==> config.mk <==
export PLATFORM = ihp-sg13g2
export DESIGN_NAME = spi_flash_id_responder
export DESIGN_NICKNAME = d
export VERILOG_FILES = /design/src/rtl/spi_flash_id_responder.sv
export SDC_FILE = /design/constraint.sdc
export NUM_CORES = 1
export LEC_CHECK = 0
export BUFFER_PORTS_ARGS = -buffer_cell sg13g2_buf_2
export CAP_MARGIN = 10
export CORE_UTILIZATION = 45
export CTS_BUF_LIST = sg13g2_buf_2
export DETAILED_ROUTE_END_ITERATION = 16
export GPL_ROUTABILITY_DRIVEN = 0
export HOLD_SLACK_MARGIN = 0.06
export SYNTH_ARGS = -nofsm -noshare
export SYNTH_HDL_FRONTEND = slang
export SYNTH_SLANG_ARGS = --single-unit
==> constraint.sdc <==
create_clock -name clk -period 1.8 [get_ports clk]
set_input_delay 0.36 -clock clk [delete_from_list [all_inputs] [get_ports clk]]
set_output_delay 0.36 -clock clk [all_outputs]
set_load 0.05 [all_outputs]
==> src/rtl/spi_flash_id_responder.sv <==
// spi_flash_id_responder
//
// SPI mode-0 slave that stands in for a serial flash answering the RDID
// command. After the 8-bit command it returns a 24-bit identification word,
// MSB first. All SPI pins are oversampled on clk, and no logic runs on SPICLK.
//
// Ports
//   clk          system clock
//   reset        synchronous, active-high
//   SPICLK       SPI clock from the master (mode 0, idle low), asynchronous
//   SPIMOSI      serial data from the master, MSB first
//   chip_select  active-low slave select
//   SPIMISO      serial data to the master; 0 whenever not responding
//   cmd_byte     last complete command byte received
//   cmd_valid    one-clk pulse when cmd_byte updates
//   rdid_done    one-clk pulse when the 24th response bit is driven
//   busy         registered inverse of synchronized chip_select
//
// state  | meaning
// -------+------------------------------------------------------------
// IDLE   | deselected (or not yet armed); counters and shifters cleared
// CMD    | shifting in the command byte on SPICLK rises
// RESP   | shifting out the ID word on SPICLK falls
// IGNORE | command done or not recognised; wait for deselect

module spi_flash_id_responder #(
    parameter logic [7:0] MANUFACTURER_ID = 8'h20,
    parameter logic [7:0] MEMORY_TYPE     = 8'h20,
    parameter logic [7:0] MEMORY_CAPACITY = 8'h15,
    parameter logic [7:0] RDID_OPCODE     = 8'h9F
) (
    input  logic       clk,
    input  logic       reset,
    input  logic       SPICLK,
    input  logic       SPIMOSI,
    input  logic       chip_select,
    output logic       SPIMISO,
    output logic [7:0] cmd_byte,
    output logic       cmd_valid,
    output logic       rdid_done,
    output logic       busy
);

    localparam logic [23:0] ID_WORD = {MANUFACTURER_ID, MEMORY_TYPE, MEMORY_CAPACITY};

    typedef enum logic [1:0] {
        IDLE   = 2'd0,
        CMD    = 2'd1,
        RESP   = 2'd2,
        IGNORE = 2'd3
    } state_t;

    logic       sclk_meta, sclk_s, sclk_d;
    logic       mosi_meta, mosi_s;
    logic       cs_meta, cs_s;
    logic       sclk_rise, sclk_fall;
    logic [1:0] settle;
    logic       armed;

    state_t      state, nxt_state;
    logic [4:0]  bit_cnt, nxt_cnt;
    logic [7:0]  cmd_sr, nxt_cmd_sr;
    logic [7:0]  cmd_shifted;
    logic [23:0] tx_sr, nxt_tx;
    logic        nxt_miso;
    logic [7:0]  nxt_cmd_byte;
    logic        nxt_cmd_valid;
    logic        nxt_done;

    // Synchronizers, registered edge pulses and the arming logic.
    // The chip_select synchronizer resets to "deselected", so right after
    // reset cs_s reads 1 before the pin value has reached it. settle marks
    // when the chain holds real pin samples; only a genuine deselect seen
    // after that arms the slave, which makes a transaction that was already
    // running at reset release invisible until the next select.
    always_ff @(posedge clk) begin
        if (reset) begin
            sclk_meta <= 1'b0;
            sclk_s    <= 1'b0;
            sclk_d    <= 1'b0;
            mosi_meta <= 1'b0;
            mosi_s    <= 1'b0;
            cs_meta   <= 1'b1;
            cs_s      <= 1'b1;
            sclk_rise <= 1'b0;
            sclk_fall <= 1'b0;
            settle    <= 2'b00;
            armed     <= 1'b0;
            busy      <= 1'b0;
        end else begin
            sclk_meta <= SPICLK;
            sclk_s    <= sclk_meta;
            sclk_d    <= sclk_s;
            mosi_meta <= SPIMOSI;
            mosi_s    <= mosi_meta;
            cs_meta   <= chip_select;
            cs_s      <= cs_meta;
            sclk_rise <= sclk_s & ~sclk_d;
            sclk_fall <= ~sclk_s & sclk_d;
            settle    <= {settle[0], 1'b1};
            if (settle[1] && cs_s) begin
                armed <= 1'b1;
            end
            busy      <= ~cs_s;
        end
    end

    always_ff @(posedge clk) begin
        if (reset) begin
            state     <= IDLE;
            bit_cnt   <= 5'd0;
            cmd_sr    <= 8'h00;
            tx_sr     <= 24'h000000;
            SPIMISO   <= 1'b0;
            cmd_byte  <= 8'h00;
            cmd_valid <= 1'b0;
            rdid_done <= 1'b0;
        end else begin
            state     <= nxt_state;
            bit_cnt   <= nxt_cnt;
            cmd_sr    <= nxt_cmd_sr;
            tx_sr     <= nxt_tx;
            SPIMISO   <= nxt_miso;
            cmd_byte  <= nxt_cmd_byte;
            cmd_valid <= nxt_cmd_valid;
            rdid_done <= nxt_done;
        end
    end

    assign cmd_shifted = {cmd_sr[6:0], mosi_s};

    always_comb begin
        nxt_state     = state;
        nxt_cnt       = bit_cnt;
        nxt_cmd_sr    = cmd_sr;
        nxt_tx        = tx_sr;
        nxt_miso      = SPIMISO;
        nxt_cmd_byte  = cmd_byte;
        nxt_cmd_valid = 1'b0;
        nxt_done      = 1'b0;

        case (state)
            IDLE: begin
                nxt_cnt    = 5'd0;
                nxt_cmd_sr = 8'h00;
                nxt_tx     = 24'h000000;
                nxt_miso   = 1'b0;
                if (armed && !cs_s) begin
                    nxt_state = CMD;
                end
            end

            CMD: begin
                if (cs_s) begin
                    nxt_state = IDLE;
                    nxt_miso  = 1'b0;
                end else if (sclk_rise) begin
                    nxt_cmd_sr = cmd_shifted;
                    nxt_cnt    = bit_cnt + 5'd1;
                    if (bit_cnt == 5'd7) begin
                        nxt_cmd_byte  = cmd_shifted;
                        nxt_cmd_valid = 1'b1;
                        nxt_cnt       = 5'd0;
                        if (cmd_shifted == RDID_OPCODE) begin
                            nxt_state = RESP;
                            nxt_tx    = ID_WORD;
                        end else begin
                            nxt_state = IGNORE;
                        end
                    end
                end
            end

            RESP: begin
                if (cs_s) begin
                    nxt_state = IDLE;
                    nxt_miso  = 1'b0;
                end else if (sclk_fall) begin
                    // bit_cnt counts bits already driven; the fall after the
                    // 24th bit parks the line low and ends the response.
                    if (bit_cnt == 5'd24) begin
                        nxt_state = IGNORE;
                        nxt_miso  = 1'b0;
                    end else begin
                        nxt_miso = tx_sr[23];
                        nxt_tx   = {tx_sr[22:0], 1'b0};
                        nxt_cnt  = bit_cnt + 5'd1;
                        nxt_done = (bit_cnt == 5'd23);
                    end
                end
            end

            IGNORE: begin
                nxt_miso = 1'b0;
                if (cs_s) begin
                    nxt_state = IDLE;
                end
            end

            default: begin
                nxt_state = IDLE;
                nxt_miso  = 1'b0;
            end
        endcase
    end

endmodule

==> results of run 1 <==
cell families after synthesis:
| group | synth area share |
|---|---|
| compound gates | 0.0898 |
| other cells | 0.00136 |
| mux | 0.0644 |
| flops | 0.567 |
| buf+inv | 0.0549 |
| xor+xnor | 0.00814 |
| simple gates | 0.214 |
where the power goes:
part / internal [mW] / switching, mW
logic: 0.0162 / 0.0378
registers: 1.86 / 0.00403
clock network: 0.186 / 0.289
cells in the mapped netlist (8+ instances only):
cell type / count
nand4_1: 10
nor2b_1: 27
dfrbpq_1: 62
nand3_1: 8
o21ai_1: 11
nand2_1: 23
inv_1: 11
a22oi_1: 9
mux2_1: 19
nor2_1: 20
a21oi_1: 24
and2_1: 16
buf_1: 12
per-stage QoR:
step | setup slack [ns] | hold slack (ns) | utilization
2_1_floorplan | 0.476 | 0.228 | -
3_3_place_gp | 0.276 | 0.232 | 0.513
3_5_place_dp | 0.237 | 0.241 | 0.513
4_1_cts | 0.214 | 0.169 | 0.527
5_1_grt | 0.0726 | 0.126 | 0.527
6_report | 0.207 | 0.192 | 0.527
how the worst max path moves through the flow:
stage / startpoint / to / slack [ns] / depth (start not counted)
floorplan: state[0]$_SDFFE_PP0P_ / tx_sr[13]$_SDFFE_PP0P_ / 0.48 / 9
detailed placement: cmd_sr[2]$_SDFFE_PP0P_ / tx_sr[8]$_SDFFE_PP0P_ / 0.24 / 6
CTS: cmd_sr[2]$_SDFFE_PP0P_ / tx_sr[8]$_SDFFE_PP0P_ / 0.21 / 6
global placement: cmd_sr[2]$_SDFFE_PP0P_ / tx_sr[8]$_SDFFE_PP0P_ / 0.28 / 6
finish: cmd_sr[2]$_SDFFE_PP0P_ / tx_sr[8]$_SDFFE_PP0P_ / 0.21 / 6
global route: cmd_sr[2]$_SDFFE_PP0P_ / tx_sr[8]$_SDFFE_PP0P_ / 0.07 / 6
layer usage:
metal | vias up | part of all wire | GRT usage
Metal3 | 29 | 0.43 | 0.0879
Metal2 | 899 | 0.55 | 0.138
Metal5 | - | 0 | 0
Metal4 | 0 | 0.024 | 0
Metal1 | 1178 | - | -
area by class of cell:
cell class / instances / area [um^2]
fill: 670 / 5430
sequential: 62 / 3040
multi-input combinational: 200 / 2010
tie: 62 / 450
timing repair buffer: 41 / 327
clock buffer: 17 / 154
inverter: 11 / 59.9
clock inverter: 2 / 10.9
registers in the layout, indices dropped and copies added, names as in the netlist, 2 cells and up:
register and count:
bit_cnt 5, cmd_byte 8, cmd_sr 7, settle 2
state 2, tx_sr 24
layout by cell type (no fill, tap or decap), types with 9 or more instances in the layout:
master	synthesis	final
nand4_1	10	10
a21oi_1	24	24
o21ai_1	11	11
a22oi_1	9	9
and2_1	16	16
inv_1	11	13
buf_1	12	25
mux2_1	19	19
buf_2	2	33
tiehi	1	62
nor2_1	20	20
dfrbpq_1	62	62
nor2b_1	27	27
nand2_1	23	23
worst max-delay path: stages (launching register included):
cell      delay, ns
dfrbpq_1       0.22
nand4_1        0.12
nor4_1         0.32
a21oi_2        0.22
nor2_2         0.16
buf_1          0.23
mux2_1         0.21
==> summary.txt, run 1 <==
Detailed routing
  – DR DRC count: 0
  – Drt initial violations: around 140
  – Metal2 Routed Length: around 4200 um
  – Antenna viol nets, final: 0
  – DR vias: roughly 2.1k
  – Metal4 Routed Length: about 180 um
  – Wire per inst: 19.5 um
  – Metal3 routed WL: ~3300 um
  – Via density: between 5 and 6
  – Post-Route WL: 7710 um
  – Pre-antenna DRT Iters: 4

Clock tree
  – Post-CTS sizing: 0
  – Bufs on Longest Clock Path: 2
  – Cts bufs inserted: 17
  – Num Clock Sinks: between 60 and 70
  – Post-CTS Hold Buffers: 0
  – Post-CTS Setup Bufs: 0
  – Reg clk slew, reported paths: roughly 0.050 ns
  – TritonCTS clock tree: done
  – Root Buffer: buf_2
  – Worst skew pair latency: 0.32 ns
  – H-tree levels: 4

Critical path
  – R2r startpoint: cmd_sr[2]$_SDFFE_PP0P_
  – Reg2Reg Depth: 6
  – Worst flop-to-flop path endpoint: tx_sr[8]$_SDFFE_PP0P_
  – Crit Path Category: reg -> reg
  – WP data arrival: 1.79 ns
  – Worst Setup End Kind: flop
  – FF-to-FF setup slack: between 0.2 and 0.25 ns
  – WP data required: 2.00 ns
  – Crit Path Max Fanout: 7
  – Crit path launch type: flop

Synthesis
  – YS warnings: 1
  – Synthesized area per cell: about 18 um^2
  – Yosys top cell by area: dfrbpq_1
  – Post-synth top flop: dfrbpq_1
  – Post-synthesis register bit count: 62
  – Post-synthesis cell type count: 30
  – Seq/Total Area, Yosys: 0.567
  – Top cells by area, synth: dfrbpq_1 (57%), mux2_1 (6.4%), nor2b_1 (4.6%)
  – Mapped Area: ~0.0054 mm^2
  – Cells after synthesis: 292
  – Synth top area share: 0.567

Finish
  – Layout cell share with drive strength beyond 1: 0.0937
  – Non-filler cells in the finished layout: a little under 400
  – N_diodes: 0
  – Nets: 400
  – Layout area overhead: 13.1%
  – Fin area: a little over 0.006 mm^2

Global routing
  – Largest net degree at the start of global routing: 17
  – Gr ovfl total: 0
  – Global-route wire length before repair: approximately 13,000 um
  – Gr usage total: 0.0549
  – Vias in the first global route: 2,259
  – Antenna violations before repair: 0

Die
  – Core box area: 0.0115 mm^2
  – Starting Density: 0.466
  – Area of the die: around 0.021 mm^2
  – Tapcells: 0
  – Site row count: 28
  – Ports: 17
  – DIE HEIGHT: 144 um
  – Die width: ~140 um

Timing
  – Fmax: 0.628 GHz
  – Period minus WS final: 1.59 ns
  – Relative slew margins: 0.850
  – Max-fanout violation count: 1
  – RSZ-0062 raised after global routing: no
  – Final Hold Fails: 0
  – Pin slew with the least headroom to its limit: roughly 0.38 ns
  – Final worst-path cycle share: 0.885
  – Max Slew Vio Count: 0
  – Setup Skew: between 0.008 and 0.009 ns
  – Setup tns final: 0 ns
  – # setup viols final: 0

Min path
  – Critical hold path startpoint: SPIMOSI
  – Worst min-delay path category: in -> reg
  – Hold path depth: 2
  – Worst hold endpoint: mosi_meta$_SDFF_PP0_

Placed design
  – Area after DPL: 0.00589 mm^2
  – Input/output buffers: 16
  – Dpl cells: 376
  – Post-DP HPWL: about 5800 um

Outcome
  – Violated checks: fanout limit
  – Status: finished, violations left

Power
  – Tot Pwr: ~2.4 mW
  – Pwr dens: approximately 400 mW/mm^2
  – Peak supply drop: 3040 uV
  – Leak: 356 nW

Run
  – Max-Cap Viols: 0
No activity file was read; power rests on OpenSTA's default activity.
==> run 2: changes to the inputs <==
--- a/config.mk
+++ b/config.mk
@@ -7,11 +7,15 @@
 export LEC_CHECK = 0
 export BUFFER_PORTS_ARGS = -buffer_cell sg13g2_buf_2
 export CAP_MARGIN = 10
-export CORE_UTILIZATION = 45
+export CELL_PAD_IN_SITES_DETAIL_PLACEMENT = 2
+export CELL_PAD_IN_SITES_GLOBAL_PLACEMENT = 2
+export CORE_UTILIZATION = 43
 export CTS_BUF_LIST = sg13g2_buf_2
 export DETAILED_ROUTE_END_ITERATION = 16
 export GPL_ROUTABILITY_DRIVEN = 0
 export HOLD_SLACK_MARGIN = 0.06
+export PLACE_DENSITY_LB_ADDON = 0.1
+export RECOVER_POWER = 100
 export SYNTH_ARGS = -nofsm -noshare
 export SYNTH_HDL_FRONTEND = slang
 export SYNTH_SLANG_ARGS = --single-unit
==> run 2 against run 1 <==
Against the previous run:
- the flow still finishes with violations (fanout limit)
- clock skew increased by 0.0019 ns
- critical path depth unchanged
- wire length increased by 20%
- power increased by 1.1%
- via count increased by 3.8%
- count of clock-buffer cells in the layout unchanged
- sequential power about the same
- utilization decreased by 2.9 points
- final cell count unchanged
- critical endpoint is now tx_sr[22]$_SDFFE_PP0P_
- largest power group unchanged
- highest routed layer unchanged
==> summary.txt, run 2 (synthesis gave the netlist of run 1 again) <==
Outcome
  – Status: finished, violations left
  – Violated checks: fanout limit

Power
  – Peak supply drop: about 4200 uV
  – Tot Pwr: between 2 and 2.5 mW
  – Pwr dens: 400 mW/mm^2
  – Leak: just under 400 nW

Placed design
  – Post-DP HPWL: 6960 um
  – Dpl cells: between 300 and 400
  – Input/output buffers: 16

Finish
  – Max reg flops: 24
  – Layout area overhead: 13.0%
  – Nets: 400
  – Largest regs: tx_sr (24), cmd_byte (8), cmd_sr (7)
  – N_diodes: 0
  – Non-filler cells in the finished layout: approximately 400
  – Commonest non-fill, non-tap cells in the layout: dfrbpq_1 (62), tiehi (62), buf_1 (37)
  – Layout cell share with drive strength beyond 1: 0.0658
  – Top reg by flops: tx_sr
  – Core Util, Final: 0.498

Critical path
  – Worst Setup End Kind: flop
  – Crit Path Max Fanout: 8
  – FF-to-FF setup slack: 0.25 ns
  – Crit Path Category: reg -> reg
  – WP data required: between 1.5 and 2 ns
  – Worst flop-to-flop path endpoint: tx_sr[22]$_SDFFE_PP0P_
  – WP data arrival: 1.74 ns
  – Reg2Reg Depth: 6
  – R2r startpoint: state[0]$_SDFFE_PP0P_
  – Crit path launch type: flop

Clock tree
  – Post-CTS Hold Buffers: 0
  – Root Buffer: buf_2
  – Num Clock Sinks: 62
  – Reg clk slew, reported paths: 0.06 ns
  – H-tree levels: 4
  – Post-CTS Setup Bufs: 0
  – TritonCTS clock tree: done
  – Cts bufs inserted: 17
  – Post-CTS sizing: 0
  – Worst skew pair latency: 0.32 ns
  – Bufs on Longest Clock Path: 2

Die
  – Starting Density: 0.440
  – Area of the die: 0.0215 mm^2
  – Core box area: 0.0122 mm^2
  – Ports: 17
  – Die width: around 150 um
  – Tapcells: 0
  – Site row count: 29
  – DIE HEIGHT: roughly 150 um

Detailed routing
  – Wire per inst: about 23 um
  – Post-Route WL: 9280 um
  – Antenna viol nets, final: 0
  – DR DRC count: 0
  – DR vias: about 2.2k
  – Drt initial violations: between 100 and 150
  – Pre-antenna DRT Iters: 4
  – Via density: 5.54

Timing
  – Max Slew Vio Count: 0
  – Final Hold Fails: 0
  – Relative slew margins: 0.864
  – Hold WS: 0.201 ns
  – Setup Skew: about 0.011 ns
  – Max-fanout violation count: 1
  – Setup tns final: 0 ns
  – Final worst-path cycle share: 0.859
  – Period minus WS final: 1.55 ns
  – RSZ-0062 raised after global routing: no
  – Fmax: roughly 0.65 GHz
  – Pin slew with the least headroom to its limit: roughly 0.34 ns
  – # setup viols final: 0

Min path
  – Worst hold endpoint: mosi_meta$_SDFF_PP0_
  – Critical hold path startpoint: SPIMOSI
  – Hold path depth: 2
  – Worst min-delay path category: in -> reg

Global routing
  – Vias in the first global route: between 2k and 2.5k
  – Global-route wire length before repair: between 15,000 and 20,000 um
  – Gr usage total: 0.0645
  – Gr ovfl total: 0
  – Antenna violations before repair: 0
  – Largest net degree at the start of global routing: 17

Run
  – Max-Cap Viols: 0
run 2: changes by cell type in the layout (fill, tap and decap cells not counted):
cell,before,now
nor4_1,2,0
nor2_2,2,1
nor2_1,20,21
nor4_2,0,2
buf_2,33,21
buf_1,25,37
run 2: worst max-delay path by stage:
stage,start,end,slack [ns],depth (start not counted)
after floorplan,state[0]$_SDFFE_PP0P_,tx_sr[13]$_SDFFE_PP0P_,0.48,9
after global placement,cmd_sr[1]$_SDFFE_PP0P_,tx_sr[5]$_SDFFE_PP0P_,0.19,6
after detailed placement,cmd_sr[2]$_SDFFE_PP0P_,tx_sr[10]$_SDFFE_PP0P_,0.16,6
after CTS,cmd_sr[2]$_SDFFE_PP0P_,tx_sr[6]$_SDFFE_PP0P_,0.12,6
after global routing,bit_cnt[1]$_SDFFE_PP0P_,tx_sr[6]$_SDFFE_PP0P_,0.06,6
final,state[0]$_SDFFE_PP0P_,tx_sr[22]$_SDFFE_PP0P_,0.25,6
run 2: area by class of cell:
type | instances | area [um^2]
clock buffer | 17 | 154
clock inverter | 2 | 10.9
fill | 805 | 6110
inverter | 11 | 59.9
multi-input combinational | 200 | 2030
sequential | 62 | 3040
tie | 62 | 450
timing repair buffer | 41 | 305
run 2: power by group:
| part | internal [mW] | switching [mW] | total, mW |
|---|---|---|---|
| sequential | 1.86 | 0.00378 | 1.86 |
| clock | 0.186 | 0.313 | 0.500 |
| combinational | 0.0160 | 0.0414 | 0.0574 |
| total | 2.06 | 0.358 | 2.42 |
run 2: worst max-delay path, cell delays in order, from the launching register on:
cell      delay (ns)
dfrbpq_1        0.23
buf_1           0.18
nand2b_1        0.29
a21oi_2         0.22
nor2_2          0.13
buf_1           0.20
mux2_1          0.18
run 2: per-stage QoR:
stage | setup WS [ns] | instance area (um^2)
finish | 0.253 | 6050
global route | 0.0570 | 6050
CTS | 0.120 | 6050
detailed placement | 0.159 | 5890
global placement | 0.187 | 5890
floorplan | 0.476 | 5800
run 2: routing by layer:
layer / vias to the layer above / share of wire / wire length, um / global-route usage
Metal1: 1177 / - / - / -
Metal2: 984 / 0.57 / 5270 / 0.173
Metal3: 26 / 0.41 / 3850 / 0.0946
Metal4: 0 / 0.018 / 164 / 0
Metal5: - / 0 / 0 / 0
==> run 3: changes to the inputs <==
--- a/config.mk
+++ b/config.mk
@@ -9,6 +9,7 @@
 export CAP_MARGIN = 10
 export CELL_PAD_IN_SITES_DETAIL_PLACEMENT = 2
 export CELL_PAD_IN_SITES_GLOBAL_PLACEMENT = 2
+export CORE_MARGIN = 18
 export CORE_UTILIZATION = 43
 export CTS_BUF_LIST = sg13g2_buf_2
 export DETAILED_ROUTE_END_ITERATION = 16
==> run 3 against run 2 <==
Against the previous run:
- fmax is 4.2% lower
- the flow still finishes with violations (fanout limit)
- final area is 0.60% lower
- via count down 0.59%
- worst hold slack got worse by 0.0081 ns
- power is 0.15% lower
- critical path type unchanged
- register-to-register slack got worse by 0.07 ns
- first-iteration DRC count is 6.6% higher
- highest routed layer unchanged
- flip-flop and latch count stayed put
- sequential power about the same
- combinational power decreased by 3%
- critical path depth unchanged
- worst setup slack worse by 0.068 ns
==> summary.txt, run 3 (synthesis gave the netlist of run 1 again) <==
Finish
  – Nets: just under 400
  – Max reg flops: 24
  – Layout area overhead: 12.3%
  – N_diodes: 0
  – Fin area: ~0.0060 mm^2
  – Top reg by flops: tx_sr
  – Layout cell share with drive strength beyond 1: 0.0611
  – Non-filler cells in the finished layout: a little under 400
  – Largest regs: tx_sr (24), cmd_byte (8), cmd_sr (7)
  – Commonest non-fill, non-tap cells in the layout: dfrbpq_1 (62), tiehi (62), buf_1 (35)

Timing
  – Fmax: 0.619 GHz
  – RSZ-0062 raised after global routing: no
  – Final Hold Fails: 0
  – Max-fanout violation count: 1
  – Final worst-path cycle share: 0.897
  – Pin slew with the least headroom to its limit: between 0.3 and 0.4 ns
  – Hold WS: about 0.19 ns
  – Setup tns final: 0 ns
  – Period minus WS final: around 1.6 ns
  – Setup Skew: roughly 0.011 ns
  – Relative slew margins: 0.861
  – Max Slew Vio Count: 0
  – # setup viols final: 0

Clock tree
  – Bufs on Longest Clock Path: 2
  – Reg clk slew, reported paths: about 0.060 ns
  – Worst skew pair latency: between 0.3 and 0.4 ns
  – Post-CTS Setup Bufs: 0
  – Post-CTS Hold Buffers: 0
  – Num Clock Sinks: slightly above 60
  – H-tree levels: 4
  – Root Buffer: buf_2
  – TritonCTS clock tree: done
  – Cts bufs inserted: 17
  – Post-CTS sizing: 0

Power
  – Pwr dens: 402 mW/mm^2
  – Peak supply drop: ~3200 uV
  – Leak: approximately 390 nW
  – Tot Pwr: approximately 2.4 mW

Run
  – Max-Cap Viols: 0

Detailed routing
  – DR vias: between 2k and 2.5k
  – DR DRC count: 0
  – Post-Route WL: approximately 9400 um
  – Antenna viol nets, final: 0
  – Via density: ~5.5
  – Wire per inst: ~24 um
  – Pre-antenna DRT Iters: 4
  – Drt initial violations: 129

Die
  – DIE HEIGHT: 148 um
  – Ports: 17
  – Area of the die: about 0.022 mm^2
  – Die width: roughly 150 um
  – Site row count: 29
  – Starting Density: 0.440
  – Core box area: roughly 0.012 mm^2
  – Tapcells: 0

Global routing
  – Vias in the first global route: between 2k and 2.5k
  – Antenna violations before repair: 0
  – Gr ovfl total: 0
  – Largest net degree at the start of global routing: 17
  – GR Layer Usage Metal4: 0
  – Gr usage total: 0.0646
  – Gr busiest metal: Metal2
  – GR Util Metal2: 0.175
  – GRT Metal3 Usage: 0.0939
  – Global-route wire length before repair: 15,800 um

Critical path
  – Crit Path Category: reg -> reg
  – Worst flop-to-flop path endpoint: tx_sr[7]$_SDFFE_PP0P_
  – Crit Path Max Fanout: 8
  – Crit path launch type: flop
  – WP data required: roughly 2 ns
  – WP data arrival: ~1.8 ns
  – R2r startpoint: cmd_sr[2]$_SDFFE_PP0P_
  – FF-to-FF setup slack: approximately 0.19 ns
  – Reg2Reg Depth: 6
  – Worst Setup End Kind: flop

Min path
  – Worst min-delay path category: in -> reg
  – Hold path depth: 2
  – Worst hold endpoint: sclk_meta$_SDFF_PP0_
  – Critical hold path startpoint: SPICLK

Outcome
  – Status: finished, violations left
  – Violated checks: fanout limit

Placed design
  – Post-DP HPWL: about 7000 um
  – Area after DPL: 0.00588 mm^2
  – Input/output buffers: 16
  – Dpl cells: about 370
==> run 3: cell types whose count changed in the layout (fill, tap and decap cells not counted) <==
| cell | change |
|---|---|
| nor4_2 | -2 |
| nor4_1 | +2 |
| buf_1 | -2 |
==> run 3: routing by layer <==
metal,part of all wire,wire length (um)
Metal2,0.60,5590
Metal4,0.0022,21
Metal5,0,0
Metal3,0.40,3780
==> run 3: cell type report <==
class                      instances  area (um^2)
inverter                          11         59.9
multi-input combinational        200         2010
fill                             781         6140
sequential                        62         3040
clock buffer                      17          154
timing repair buffer              39          290
clock inverter                     2         10.9
tie                               62          450
==> run 3: per-stage QoR <==
step | setup WS, ns | utilization
after detailed placement | 0.194 | 0.484
after global routing | 0.00277 | 0.495
final | 0.185 | 0.495
after floorplan | 0.476 | -
after CTS | 0.172 | 0.497
after global placement | 0.305 | 0.484
==> run 3: critical path: stages (launching register included) <==
cell      delay [ns]
dfrbpq_1        0.23
nand4_1         0.17
nor4_1          0.31
a21oi_2         0.23
nor2_2          0.11
buf_1           0.23
mux2_1          0.21
==> run 3: worst max-delay path by stage <==
stage                             end  slack (ns)  cells past startpoint              startpoint
2_1_floorplan  tx_sr[13]$_SDFFE_PP0P_        0.48                      9   state[0]$_SDFFE_PP0P_
3_3_place_gp    tx_sr[5]$_SDFFE_PP0P_        0.31                      7   state[0]$_SDFFE_PP0P_
3_5_place_dp    tx_sr[7]$_SDFFE_PP0P_        0.19                      6  cmd_sr[2]$_SDFFE_PP0P_
4_1_cts        tx_sr[16]$_SDFFE_PP0P_        0.17                      6  cmd_sr[1]$_SDFFE_PP0P_
5_1_grt        tx_sr[10]$_SDFFE_PP0P_       0.003                      6  cmd_sr[1]$_SDFFE_PP0P_
6_report        tx_sr[7]$_SDFFE_PP0P_        0.19                      6  cmd_sr[2]$_SDFFE_PP0P_
==> run 3: where the power goes <==
part           internal [mW]  switching [mW]
sequential              1.86         0.00388
combinational         0.0152          0.0403
clock                  0.186           0.311
total                   2.06           0.355
